[src/rtl/imm_encoder_pkg.sv]
// Shared definitions for the immediate encoder: imm_src codes, FSM state
// encoding, rotation count and the even-rotate helper used by the search.
package imm_encoder_pkg;

    typedef enum logic [1:0] {
        IMM_DP  = 2'b00,
        IMM_MEM = 2'b01,
        IMM_BR  = 2'b10,
        IMM_RSV = 2'b11
    } imm_src_t;

    typedef logic [1:0] imm_enc_state_t;

    localparam imm_enc_state_t ST_IDLE       = 2'd0;
    localparam imm_enc_state_t ST_SEARCH     = 2'd1;
    localparam imm_enc_state_t ST_ALT_SEARCH = 2'd2;
    localparam imm_enc_state_t ST_DONE       = 2'd3;

    localparam int NUM_ROTS = 16;

    // Rotate left by 2*r; the r=0 case relies on a 32-bit shift yielding zero.
    function automatic logic [31:0] rotl2(input logic [31:0] v, input logic [3:0] r);
        logic [5:0] sh;
        sh = {1'b0, r, 1'b0};
        return (v << sh) | (v >> (6'd32 - sh));
    endfunction

endpackage

[src/rtl/imm_encoder_rot_check.sv]
// Combinational check of one rotation candidate: does rotl(value, 2*rot)
// fit in eight bits, and if so what is the resulting imm8.
module imm_rot_check
    import imm_encoder_pkg::*;
(
    input  logic [31:0] value,
    input  logic [3:0]  rot,
    output logic        match,
    output logic [7:0]  imm8
);

    logic [31:0] rotated;

    assign rotated = rotl2(value, rot);
    assign match   = (rotated[31:8] == 24'd0);
    assign imm8    = rotated[7:0];

endmodule

[src/rtl/imm_encoder.sv]
// Iterative immediate encoder: turns a 32-bit constant into the 24-bit
// instr_imm field for the selected imm_src. Optional MVN retry: IMM_ENCODER_ALT_EN.
module imm_encoder
    import imm_encoder_pkg::*;
#(
    parameter int ROTS_PER_CYCLE = 1   // 1, 2, 4, 8 or 16
) (
    input  logic        clk,
    input  logic        reset,
    input  logic        in_valid,
    output logic        in_ready,
    input  logic [31:0] value,
    input  logic [1:0]  imm_src,
    output logic        out_valid,
    input  logic        out_ready,
    output logic [23:0] instr_imm,
    output logic        err,
    output logic        alt
);

    imm_enc_state_t state_reg, state_next;
    logic [3:0]     rot_reg, rot_next;
    logic [31:0]    value_reg, value_next;
    logic [23:0]    instr_imm_reg, instr_imm_next;
    logic           err_reg, err_next;
`ifdef IMM_ENCODER_ALT_EN
    logic           alt_reg, alt_next;
`endif

    imm_src_t    src;
    logic [31:0] search_value;
    logic [4:0]  rot_sum;
    logic        rot_wrap;
    logic        mem_legal;
    logic        br_legal;

    assign src       = imm_src_t'(imm_src);
    assign rot_sum   = {1'b0, rot_reg} + 5'(ROTS_PER_CYCLE);
    assign rot_wrap  = rot_sum[4];
    assign mem_legal = (value[31:12] == 20'd0);
    assign br_legal  = (value[1:0] == 2'b00) && (value[31:25] == {7{value[25]}});

`ifdef IMM_ENCODER_ALT_EN
    assign search_value = (state_reg == ST_ALT_SEARCH) ? ~value_reg : value_reg;
`else
    assign search_value = value_reg;
`endif

    // One checker per candidate handled in a cycle.
    logic [ROTS_PER_CYCLE-1:0] cand_match;
    logic [3:0]                cand_rot  [ROTS_PER_CYCLE];
    logic [7:0]                cand_imm8 [ROTS_PER_CYCLE];

    generate
        for (genvar gi = 0; gi < ROTS_PER_CYCLE; gi++) begin : g_cand
            localparam logic [3:0] OFFSET = 4'(gi);
            assign cand_rot[gi] = rot_reg + OFFSET;
            imm_rot_check u_check (
                .value (search_value),
                .rot   (cand_rot[gi]),
                .match (cand_match[gi]),
                .imm8  (cand_imm8[gi])
            );
        end
    endgenerate

    // Walk from the top down so the lowest matching rotation is kept.
    logic       hit;
    logic [3:0] hit_rot;
    logic [7:0] hit_imm8;

    always_comb begin
        hit      = 1'b0;
        hit_rot  = 4'd0;
        hit_imm8 = 8'd0;
        for (int i = ROTS_PER_CYCLE - 1; i >= 0; i--) begin
            if (cand_match[i]) begin
                hit      = 1'b1;
                hit_rot  = cand_rot[i];
                hit_imm8 = cand_imm8[i];
            end
        end
    end

    always_comb begin
        state_next     = state_reg;
        rot_next       = rot_reg;
        value_next     = value_reg;
        instr_imm_next = instr_imm_reg;
        err_next       = err_reg;
`ifdef IMM_ENCODER_ALT_EN
        alt_next       = alt_reg;
`endif
        case (state_reg)
            ST_IDLE: begin
                if (in_valid) begin
                    value_next = value;
                    rot_next   = 4'd0;
                    case (src)
                        IMM_DP: begin
                            state_next = ST_SEARCH;
                        end
                        IMM_MEM: begin
                            state_next     = ST_DONE;
                            instr_imm_next = mem_legal ? {12'd0, value[11:0]} : 24'd0;
                            err_next       = !mem_legal;
                        end
                        IMM_BR: begin
                            state_next     = ST_DONE;
                            instr_imm_next = br_legal ? value[25:2] : 24'd0;
                            err_next       = !br_legal;
                        end
                        default: begin
                            state_next     = ST_DONE;
                            instr_imm_next = 24'd0;
                            err_next       = 1'b1;
                        end
                    endcase
                end
            end
            ST_SEARCH, ST_ALT_SEARCH: begin
                if (hit) begin
                    state_next     = ST_DONE;
                    instr_imm_next = {12'd0, hit_rot, hit_imm8};
                    err_next       = 1'b0;
`ifdef IMM_ENCODER_ALT_EN
                    alt_next       = (state_reg == ST_ALT_SEARCH);
`endif
                end else if (rot_wrap) begin
                    rot_next = 4'd0;
`ifdef IMM_ENCODER_ALT_EN
                    if (state_reg == ST_SEARCH) begin
                        state_next = ST_ALT_SEARCH;
                    end else begin
                        state_next     = ST_DONE;
                        instr_imm_next = 24'd0;
                        err_next       = 1'b1;
                        alt_next       = 1'b0;
                    end
`else
                    state_next     = ST_DONE;
                    instr_imm_next = 24'd0;
                    err_next       = 1'b1;
`endif
                end else begin
                    rot_next = rot_sum[3:0];
                end
            end
            default: begin
                if (out_ready) begin
                    state_next     = ST_IDLE;
                    instr_imm_next = 24'd0;
                    err_next       = 1'b0;
`ifdef IMM_ENCODER_ALT_EN
                    alt_next       = 1'b0;
`endif
                end
            end
        endcase
    end

    always_ff @(posedge clk) begin
        if (reset) begin
            state_reg     <= ST_IDLE;
            rot_reg       <= 4'd0;
            value_reg     <= 32'd0;
            instr_imm_reg <= 24'd0;
            err_reg       <= 1'b0;
`ifdef IMM_ENCODER_ALT_EN
            alt_reg       <= 1'b0;
`endif
        end else begin
            state_reg     <= state_next;
            rot_reg       <= rot_next;
            value_reg     <= value_next;
            instr_imm_reg <= instr_imm_next;
            err_reg       <= err_next;
`ifdef IMM_ENCODER_ALT_EN
            alt_reg       <= alt_next;
`endif
        end
    end

    assign in_ready  = (state_reg == ST_IDLE);
    assign out_valid = (state_reg == ST_DONE);
    assign instr_imm = instr_imm_reg;
    assign err       = err_reg;
`ifdef IMM_ENCODER_ALT_EN
    assign alt       = alt_reg;
`else
    assign alt       = 1'b0;
`endif

endmodule

[config.mk]
export PLATFORM = ihp-sg13g2
export DESIGN_NAME = imm_encoder
export DESIGN_NICKNAME = d
export VERILOG_FILES = /design/src/rtl/imm_encoder_pkg.sv /design/src/rtl/imm_encoder_rot_check.sv /design/src/rtl/imm_encoder.sv
export SDC_FILE = /design/constraint.sdc
export NUM_CORES = 1
export LEC_CHECK = 0
export BUFFER_PORTS_ARGS = -buffer_cell sg13g2_buf_2
export CORE_ASPECT_RATIO = 1.25
export CORE_MARGIN = 30
export CORE_UTILIZATION = 35
export CTS_CLUSTER_DIAMETER = 200
export DETAILED_ROUTE_END_ITERATION = 12
export HOLD_SLACK_MARGIN = 0.1
export PLACE_DENSITY = 0.57
export SLEW_MARGIN = 20
export SYNTH_ARGS = -nofsm -noshare
export SYNTH_HDL_FRONTEND = slang
export SYNTH_SLANG_ARGS = --single-unit
[constraint.sdc]
create_clock -name clk -period 4.3 [get_ports clk]
set_clock_uncertainty 0.15 [all_clocks]
set_input_delay 0 -clock clk [delete_from_list [all_inputs] [get_ports clk]]
set_output_delay 0 -clock clk [all_outputs]
set_load 0.005 [all_outputs]
==> results_tabular.tex, run 1 <==
\begin{tabular}{lr}
\hline
Metric & Value \\
\hline
\multicolumn{2}{l}{\textbf{Run status}} \\
\quad Run status & finished, violations left \\
\quad Failing checks & fanout limit \\
\multicolumn{2}{l}{\textbf{STA}} \\
\quad Pin slew with the least headroom to its limit & 0.376 ns \\
\quad Part of the cycle the worst path needs & 77.0\% \\
\quad Final TNS setup & 0 ns \\
\quad RSZ-0062 raised after global routing & no \\
\quad Remaining max-slew budget at the tightest pin & a little over four fifths \\
\quad Number of max-fanout violations in the final report & 1 \\
\quad Final critical-path required period & 3.31 ns \\
\quad Hold Violations, Final & 0 \\
\quad Final worst-path setup slack & 0.989 ns \\
\quad Number of pins with negative max-slew slack in the final report & 0 \\
\quad Setup violators final & 0 \\
\quad Maximum clock frequency & 302 MHz \\
\multicolumn{2}{l}{\textbf{Logic synthesis}} \\
\quad Dominant cell type by area after synthesis & sg13g2\_dfrbpq\_1 \\
\quad Synthesized-area fraction occupied by xor and xnor cells & less than 1\% \\
\quad Cell types occupying the most area after synthesis & sg13g2\_dfrbpq\_1 31\%, sg13g2\_mux4\_1 10\%, sg13g2\_nand2\_1 8.1\% \\
\quad Post-synthesis sequential area ratio & 31.2\% \\
\quad Count of synthesis-stage warnings from yosys & 1 \\
\quad Register bit count reported by yosys & between 60 and 70 \\
\quad Post-synth cell types & 40 \\
\quad Synthesized netlist cell count & 687 \\
\quad Portion of netlist area occupied by mux cells & 16.3\% \\
\quad Syn Area/Cell & between 10 and 15 sq um \\
\quad Top flip-flop cell by instance count after synthesis & sg13g2\_dfrbpq\_1 \\
\quad Complex-gate fraction of the synthesized area & 16.8\% \\
\quad Area share of the largest cell type after synthesis & between 30\% and 40\% \\
\quad Simple-gate share of the synthesized area & approximately 25\% \\
\quad Post-synthesis cell area & 9890 sq um \\
\quad Combinational family with the most area after synthesis & simple AND/OR/NAND/NOR gates \\
\multicolumn{2}{l}{\textbf{Floorplanning}} \\
\quad Die Ht & 248 um \\
\quad Die area & 52200 sq um \\
\quad Total core area & 27700 sq um \\
\quad Cell Rows & 49 \\
\quad Tap cells & 0 \\
\quad Starting density of the core & 35.7\% \\
\quad Width of the die & 210 um \\
\quad Count of boundary I/O pins & 66 \\
\multicolumn{2}{l}{\textbf{Critical path}} \\
\quad R2R Path Start & rot\_reg[1] \\
\quad Crit Path Max Fanout & 8 \\
\quad Crit Reg-Reg Endpoint & instr\_imm[9] \\
\quad Data required time at the worst endpoint & around 4.3 ns \\
\quad Arrival time at the worst endpoint & approximately 3.3 ns \\
\quad Reg2Reg Depth & 16 \\
\quad Destination of the critical timing path & instr\_imm[9] \\
\quad Startpoint type of the worst setup path & flop \\
\quad Reg-to-reg setup timing slack & 0.99 ns \\
\quad Beginning of the critical path & rot\_reg[1] \\
\quad WS Path Type & reg -> reg \\
\quad Capturing element type of the critical path & flop \\
\multicolumn{2}{l}{\textbf{Pwr}} \\
\quad P per Cell Area & 194 nW/um\^{}2 \\
\quad Share of total power in the clock network & between 30\% and 40\% \\
\quad Leakage power summed over all cells & 1030 nW \\
\quad Register share of total power & 36.6\% \\
\quad Worst vdd ir & between 6000 and 7000 uV \\
\quad Total power after layout & 0.00237 W \\
\quad Switching share of total power & 26.8\% \\
\quad Gate power share & 30.7\% \\
\quad Total net switching power & roughly 0.00064 W \\
\quad Cell-internal power & 0.00174 W \\
\multicolumn{2}{l}{\textbf{CTS}} \\
\quad Number of clock sinks seen by CTS & 63 \\
\quad CTS H-tree lvls & 4 \\
\quad Postcts setup bufs & 0 \\
\quad Clock Root Buffer & sg13g2\_buf\_8 \\
\quad Number of buffers inserted during clock tree synthesis & 17 \\
\quad CTS tree & done \\
\quad Worst-path clk slew & about 0.030 ns \\
\quad Clk Latency, worst-skew pair & approximately 0.29 ns \\
\quad Max clock buf depth & 2 \\
\multicolumn{2}{l}{\textbf{Flow run}} \\
\quad Max-Cap Viols & 0 \\
\multicolumn{2}{l}{\textbf{Drt}} \\
\quad Number of detailed-routing iterations run before antenna repair & 4 \\
\quad Antenna Violating Nets Remaining & 0 \\
\quad Wl on Metal2 & between 10000 and 15000 um \\
\quad Mean number of vias per cell & 6.50 \\
\quad Vias after detailed routing & 5729 \\
\quad Number of DRC markers after the initial detailed-route iteration & 411 \\
\quad Residual DRC count & 0 \\
\quad Routed wirelength normalized by instance count & 28.8 um \\
\quad Routed wl Metal4 & 1490 um \\
\quad Total Wirelength & 25400 um \\
\quad Metal3 WL & 10500 um \\
\multicolumn{2}{l}{\textbf{Global routing}} \\
\quad Pin count of the biggest net entering global routing & 17 \\
\quad Aggregate global routing overflow & 0 \\
\quad Number of global-route vias before repair & between 5k and 6k \\
\quad First-pass GRT wire length & 39500 um \\
\quad Overall routing resource usage & $\sim$6.5\% \\
\quad Number of antenna violations at the first check in global routing & 0 \\
\multicolumn{2}{l}{\textbf{Finish}} \\
\quad Max FFs per register & 32 \\
\quad Final core utilization & 44.0\% \\
\quad Fraction of layout instances using a drive strength above 1 & roughly a tenth \\
\quad Net count, final & 920 \\
\quad Total of fill cells in the finished design & 1734 \\
\quad Multi-input gate area in the final layout & 5820 sq um \\
\quad Area used by sequential logic in the layout & 3090 sq um \\
\quad Layout Area Growth over Synthesis & 23.4\% \\
\quad N\_diodes & 0 \\
\multicolumn{2}{l}{\textbf{Min path}} \\
\quad Worst hold path stage count & 4 \\
\quad Hold Crit Class & in -> reg \\
\quad Worst min-delay path startpoint & value[31] \\
\multicolumn{2}{l}{\textbf{Place}} \\
\quad Hpwl dp & 20100 um \\
\quad Worst Setup Slack post-DPL & between 1 and 1.5 ns \\
\quad GPL Wtd Cong & 0.522 \\
\quad Count of input and output buffers & 64 \\
\hline
\end{tabular}
layout by cell type, fill, tap and decap left out, types with 2 or more instances in the layout:
| cell | n |
|---|---|
| sg13g2_tiehi | 63 |
| sg13g2_nand3b_1 | 4 |
| sg13g2_inv_1 | 19 |
| sg13g2_buf_1 | 83 |
| sg13g2_nor2b_1 | 8 |
| sg13g2_nor2b_2 | 2 |
| sg13g2_a221oi_1 | 10 |
| sg13g2_mux4_1 | 27 |
| sg13g2_or2_1 | 5 |
| sg13g2_nand3_1 | 33 |
| sg13g2_and2_1 | 16 |
| sg13g2_buf_16 | 16 |
| sg13g2_nand4_1 | 8 |
| sg13g2_nand2_1 | 110 |
| sg13g2_mux2_1 | 32 |
| sg13g2_a21oi_2 | 3 |
| sg13g2_nand2b_1 | 4 |
| sg13g2_nor4_2 | 2 |
| sg13g2_dlygate4sd3_1 | 48 |
| sg13g2_nor2_1 | 55 |
| sg13g2_a21o_1 | 13 |
| sg13g2_buf_2 | 65 |
| sg13g2_nor3_1 | 20 |
| sg13g2_dfrbpq_1 | 63 |
| sg13g2_a22oi_1 | 28 |
| sg13g2_o21ai_1 | 39 |
| sg13g2_nor4_1 | 16 |
| sg13g2_a21oi_1 | 72 |
| sg13g2_xnor2_1 | 2 |
| sg13g2_or3_1 | 5 |
per-stage QoR:
| step | instance area, sq um | std cells | hold WS [ns] |
|---|---|---|---|
| after CTS | 12200 | 881 | 0.107 |
| after global routing | 12200 | 881 | 0.100 |
| after floorplan | 10300 | 749 | -0.0442 |
| after global placement | 10700 | 815 | 0.0379 |
| after detailed placement | 10700 | 815 | 0.0381 |
| final | 12200 | 881 | 0.124 |
synthesized netlist by cell type (18+ instances only):
cell type        instances
sg13g2_nand2_1         110
sg13g2_a21oi_1          72
sg13g2_dfrbpq_1         63
sg13g2_nor2_1           55
sg13g2_buf_1            52
sg13g2_o21ai_1          39
sg13g2_nand3_1          33
sg13g2_mux2_1           32
sg13g2_a22oi_1          28
sg13g2_mux4_1           27
sg13g2_nor3_1           20
sg13g2_inv_1            18
cell families after synthesis:
group	after synthesis
other cells	2
compound gates	165
mux	59
buf+inv	101
flops	63
xor+xnor	3
simple gates	294
power by group through the flow:
stage	Combinational [W]	Sequential [W]	Clock (W)
floorplan	0.000599	0.000852	0
global placement	0.000699	0.000874	0
detailed placement	0.000692	0.000875	0
CTS	0.000722	0.000868	0.000786
global route	0.000790	0.000872	0.000810
finish	0.000729	0.000868	0.000775
how the worst min path moves through the flow:
stage	slack, ns	to
finish	0.12	search_value[31]
floorplan	-0.04	search_value[0]
detailed placement	0.04	instr_imm[9]
global placement	0.04	search_value[27]
CTS	0.11	search_value[28]
global route	0.10	search_value[27]
timing repair:
action / in CTS / in global routing
resized for setup: 0 / 0
hold buffers: 48 / 0
endpoints found under the setup margin: 0 / 0
endpoints found under the hold margin: 63 / 0
area by class of cell:
cell class	instances	share of cell area [%]
Timing Repair Buffer	196	16.2
Tie cell	64	3.81
Clock inverter	1	0.0446
Multi-Input combinational cell	521	47.7
Clock buffer	17	6.14
Inverter	19	0.862
Sequential cell	63	25.3
critical path: stages, from the launching register on:
cell and delay [ns]:
sg13g2_dfrbpq_1 0.26, sg13g2_buf_2 0.18, sg13g2_buf_1 0.22, sg13g2_buf_1 0.19, sg13g2_buf_1 0.16, sg13g2_nor2b_1 0.05, sg13g2_mux2_1 0.14, sg13g2_nor3_1 0.17
sg13g2_a21oi_1 0.11, sg13g2_nor4_1 0.19, sg13g2_a21oi_2 0.08, sg13g2_nor4_2 0.28, sg13g2_o21ai_1 0.25, sg13g2_buf_1 0.17, sg13g2_a21o_1 0.13, sg13g2_a21oi_2 0.06
sg13g2_dlygate4sd3_1 0.38
layer usage:
| layer | vias up | track usage (%) | part of all wire, % |
|---|---|---|---|
| Metal1 | 2838 | - | - |
| Metal2 | 2677 | 17.1 | 53 |
| Metal3 | 211 | 9.45 | 41 |
| Metal4 | 3 | 0.393 | 5.9 |
| Metal5 | - | 0 | 0.063 |
Power figures use the tool's default switching activity.
==> inputs of run 2 (changes only) <==
==> constraint.sdc (replaced) <==
create_clock -name clk -period 3.1 [get_ports clk]
set_clock_uncertainty 0.15 [all_clocks]
set_input_delay 0 -clock clk [delete_from_list [all_inputs] [get_ports clk]]
set_output_delay 0 -clock clk [all_outputs]
set_load 0.005 [all_outputs]
==> run 2 against run 1 <==
The flow still finishes with violations (fanout limit); hold slack better by 0.0066 ns; via count up 0.99%; sequential share of layout area down 0.38 points; sequential power rose by 39%; global-route usage grew 0.18 points; die area unchanged; clock-buffer cell count unchanged; total power rose by 40%; register-to-register slack got worse by 0.74 ns; cell area rose by 1.5%; largest cell class unchanged; highest routed layer unchanged.
==> results_tabular.tex, run 2 (synthesis gave the netlist of run 1 again) <==
\begin{tabular}{lr}
\hline
Metric & Value \\
\hline
\multicolumn{2}{l}{\textbf{Run status}} \\
\quad Run status & finished, violations left \\
\quad Failing checks & fanout limit \\
\multicolumn{2}{l}{\textbf{Place}} \\
\quad Count of input and output buffers & 64 (unchanged) \\
\quad Hpwl dp & 20900 um (+3.7\%) \\
\quad GPL Wtd Cong & 0.529 (+1.3\%) \\
\quad Total placed cells including tap cells & 822 (+0.86\%) \\
\quad Cell Area, Placed & 10800 sq um (+0.93\%) \\
\quad Worst Setup Slack post-DPL & 0.371 ns (-0.762 ns) \\
\multicolumn{2}{l}{\textbf{STA}} \\
\quad Hold Violations, Final & 0 (unchanged) \\
\quad Number of max-fanout violations in the final report & 1 (unchanged) \\
\quad Remaining max-slew budget at the tightest pin & 87.4\% (+2.4 points) \\
\quad RSZ-0062 raised after global routing & no \\
\quad Number of pins with negative max-slew slack in the final report & 0 (unchanged) \\
\quad Pin slew with the least headroom to its limit & 0.315 ns (-0.0614 ns) \\
\quad Part of the cycle the worst path needs & 91.9\% (+15 points) \\
\quad Maximum clock frequency & 351 MHz (+16\%) \\
\quad Final worst-path setup slack & 0.250 ns (-0.739 ns) \\
\quad Final TNS setup & 0 ns (unchanged) \\
\quad Setup violators final & 0 (unchanged) \\
\quad Final critical-path required period & 2.85 ns (-0.461 ns) \\
\multicolumn{2}{l}{\textbf{Floorplanning}} \\
\quad Tap cells & 0 (unchanged) \\
\quad Cell Rows & 49 (unchanged) \\
\quad Die area & 52200 sq um (unchanged) \\
\quad Die Ht & 248 um (unchanged) \\
\quad Count of boundary I/O pins & 66 (unchanged) \\
\quad Starting density of the core & 35.7\% (unchanged) \\
\quad Width of the die & 210 um (unchanged) \\
\quad Total core area & 27700 sq um (unchanged) \\
\multicolumn{2}{l}{\textbf{CTS}} \\
\quad Max clock buf depth & 2 (unchanged) \\
\quad CTS tree & done \\
\quad CTS H-tree lvls & 4 (unchanged) \\
\quad Clock Root Buffer & sg13g2\_buf\_8 \\
\quad Clk Latency, worst-skew pair & 0.30 ns (about the same) \\
\quad Number of buffers inserted during clock tree synthesis & 17 (unchanged) \\
\quad Worst-path clk slew & 0.03 ns (about the same) \\
\quad Number of clock sinks seen by CTS & 63 (unchanged) \\
\multicolumn{2}{l}{\textbf{Drt}} \\
\quad Residual DRC count & 0 (unchanged) \\
\quad Number of detailed-routing iterations run before antenna repair & 5 (+1) \\
\quad Routed wirelength normalized by instance count & 29.3 um (+1.5\%) \\
\quad Mean number of vias per cell & 6.47 (-0.47\%) \\
\quad Vias after detailed routing & 5786 (+0.99\%) \\
\quad Number of DRC markers after the initial detailed-route iteration & 422 (+2.7\%) \\
\quad Antenna Violating Nets Remaining & 0 (unchanged) \\
\quad Total Wirelength & 26200 um (+3.0\%) \\
\multicolumn{2}{l}{\textbf{Finish}} \\
\quad Max FFs per register & 32 (unchanged) \\
\quad Post-layout instance count excluding filler cells & 894 (+1.5\%) \\
\quad N\_diodes & 0 (unchanged) \\
\quad Leading cell types in the layout, fill and taps excluded & 110 x sg13g2\_nand2\_1, 83 x sg13g2\_buf\_1, 72 x sg13g2\_a21oi\_1 \\
\quad Layout Area Growth over Synthesis & 25.3\% \\
\quad Total of fill cells in the finished design & 1745 (+0.63\%) \\
\quad Design area & 12400 sq um (+1.5\%) \\
\quad Most common cell after layout, fill and taps aside & sg13g2\_nand2\_1 \\
\quad Fraction of layout instances using a drive strength above 1 & 11.4\% (+0.74 points) \\
\quad Net count, final & 933 (+1.4\%) \\
\multicolumn{2}{l}{\textbf{Critical path}} \\
\quad Reg2Reg Depth & 15 (-1) \\
\quad Startpoint type of the worst setup path & flop \\
\quad R2R Path Start & rot\_reg[0] \\
\quad Data required time at the worst endpoint & 3.12 ns (-1.20 ns) \\
\quad Destination of the critical timing path & instr\_imm[11] \\
\quad Arrival time at the worst endpoint & 2.87 ns (-0.46 ns) \\
\quad WS Path Type & reg -> reg \\
\quad Crit Path Max Fanout & 8 (unchanged) \\
\quad Beginning of the critical path & rot\_reg[0] \\
\quad Crit Reg-Reg Endpoint & instr\_imm[11] \\
\quad Reg-to-reg setup timing slack & 0.25 ns (-0.74 ns) \\
\quad Capturing element type of the critical path & flop \\
\multicolumn{2}{l}{\textbf{Pwr}} \\
\quad Leakage power summed over all cells & 1020 nW (-1.4\%) \\
\quad Share of total power in the clock network & 32.1\% (-0.6 points) \\
\quad Total power after layout & 0.00333 W (+40\%) \\
\quad P per Cell Area & 269 nW/um\^{}2 (+38\%) \\
\quad Register share of total power & 36.2\% (-0.4 points) \\
\quad Gate power share & 31.6\% (+0.9 points) \\
\quad Switching share of total power & 26.9\% (+0.16 points) \\
\quad Total net switching power & 0.000897 W (+41\%) \\
\quad Cell-internal power & 0.00243 W (+40\%) \\
\quad Worst vdd ir & 2800 uV (-58\%) \\
\multicolumn{2}{l}{\textbf{Global routing}} \\
\quad Number of global-route vias before repair & 5708 (-2.1\%) \\
\quad Pin count of the biggest net entering global routing & 17 (unchanged) \\
\quad Number of antenna violations at the first check in global routing & 0 (unchanged) \\
\quad Overall routing resource usage & 6.70\% (+0.18 points) \\
\quad Aggregate global routing overflow & 0 (unchanged) \\
\quad First-pass GRT wire length & 40300 um (+2.0\%) \\
\multicolumn{2}{l}{\textbf{Min path}} \\
\quad Hold Crit Class & in -> reg \\
\multicolumn{2}{l}{\textbf{Flow run}} \\
\quad Max-Cap Viols & 0 (unchanged) \\
\hline
\end{tabular}
run 2: cell types whose count changed in the layout (fill, tap and decap cells not counted), sizes merged:
cell / delta
buf: +8
dlygate4sd3: +5
run 2: critical path: stages (launching register included):
cell	delay [ns]
sg13g2_dfrbpq_1	0.19
sg13g2_buf_2	0.13
sg13g2_buf_1	0.17
sg13g2_buf_1	0.22
sg13g2_nor2b_1	0.17
sg13g2_a21oi_1	0.11
sg13g2_a21oi_1	0.12
sg13g2_a21oi_1	0.10
sg13g2_nor4_1	0.20
sg13g2_a21oi_2	0.08
sg13g2_nor4_2	0.27
sg13g2_o21ai_1	0.13
sg13g2_buf_4	0.12
sg13g2_a21o_1	0.11
sg13g2_a21oi_1	0.07
sg13g2_dlygate4sd3_1	0.38
run 2: how the worst min path moves through the flow:
stage | start | end | slack [ns] | cells past startpoint
2_1_floorplan | value[0] | search_value[0] | -0.04 | 2
3_5_place_dp | reset | search_value[10] | 0.02 | 2
6_report | value[26] | search_value[26] | 0.13 | 4
4_1_cts | value[22] | instr_imm[20] | 0.10 | 4
3_3_place_gp | reset | search_value[10] | 0.02 | 2
5_1_grt | value[26] | search_value[26] | 0.11 | 4
run 2: power groups by stage:
stage	combinational, W	clock (W)	sequential, W
after global routing	0.00114	0.00112	0.00121
final	0.00105	0.00107	0.00121
after global placement	0.000998	0	0.00122
after floorplan	0.000831	0	0.00118
after detailed placement	0.000992	0	0.00122
after CTS	0.00104	0.00109	0.00121
run 2: final cells by class:
cell class / instances / area, sq um / area share [%]
clock inverters: 1 / 5.44 / 0.0439
clock buffers: 17 / 749 / 6.05
flip-flops and latches: 63 / 3090 / 24.9
tie cells: 64 / 464 / 3.75
repair buffers: 209 / 2160 / 17.5
multi-input cells: 521 / 5820 / 46.9
inverters: 19 / 105 / 0.849
run 2: metal layers:
| metal | track usage, % | up-vias | wire (um) |
|---|---|---|---|
| Metal1 | - | 2866 | - |
| Metal2 | 18.3 | 2702 | 14100 |
| Metal3 | 9.03 | 216 | 10300 |
| Metal4 | 0.610 | 2 | 1780 |
| Metal5 | 0 | - | 12 |
run 2: per-stage QoR:
stage                     util (%)  hold WS, ns
after global placement        38.8       0.0225
after global routing          44.7        0.109
final                         44.7        0.131
after floorplan                  -      -0.0442
after detailed placement      38.8       0.0174
after CTS                     44.7        0.103
run 2: repair_timing:
action                                  4_1_cts  5_1_grt
hold buffers                                 53        0
gates resized for setup                       0        0
endpoints found under the setup margin        0        1
setup buffers                                 0        1
hold endpoints to repair                     63        0
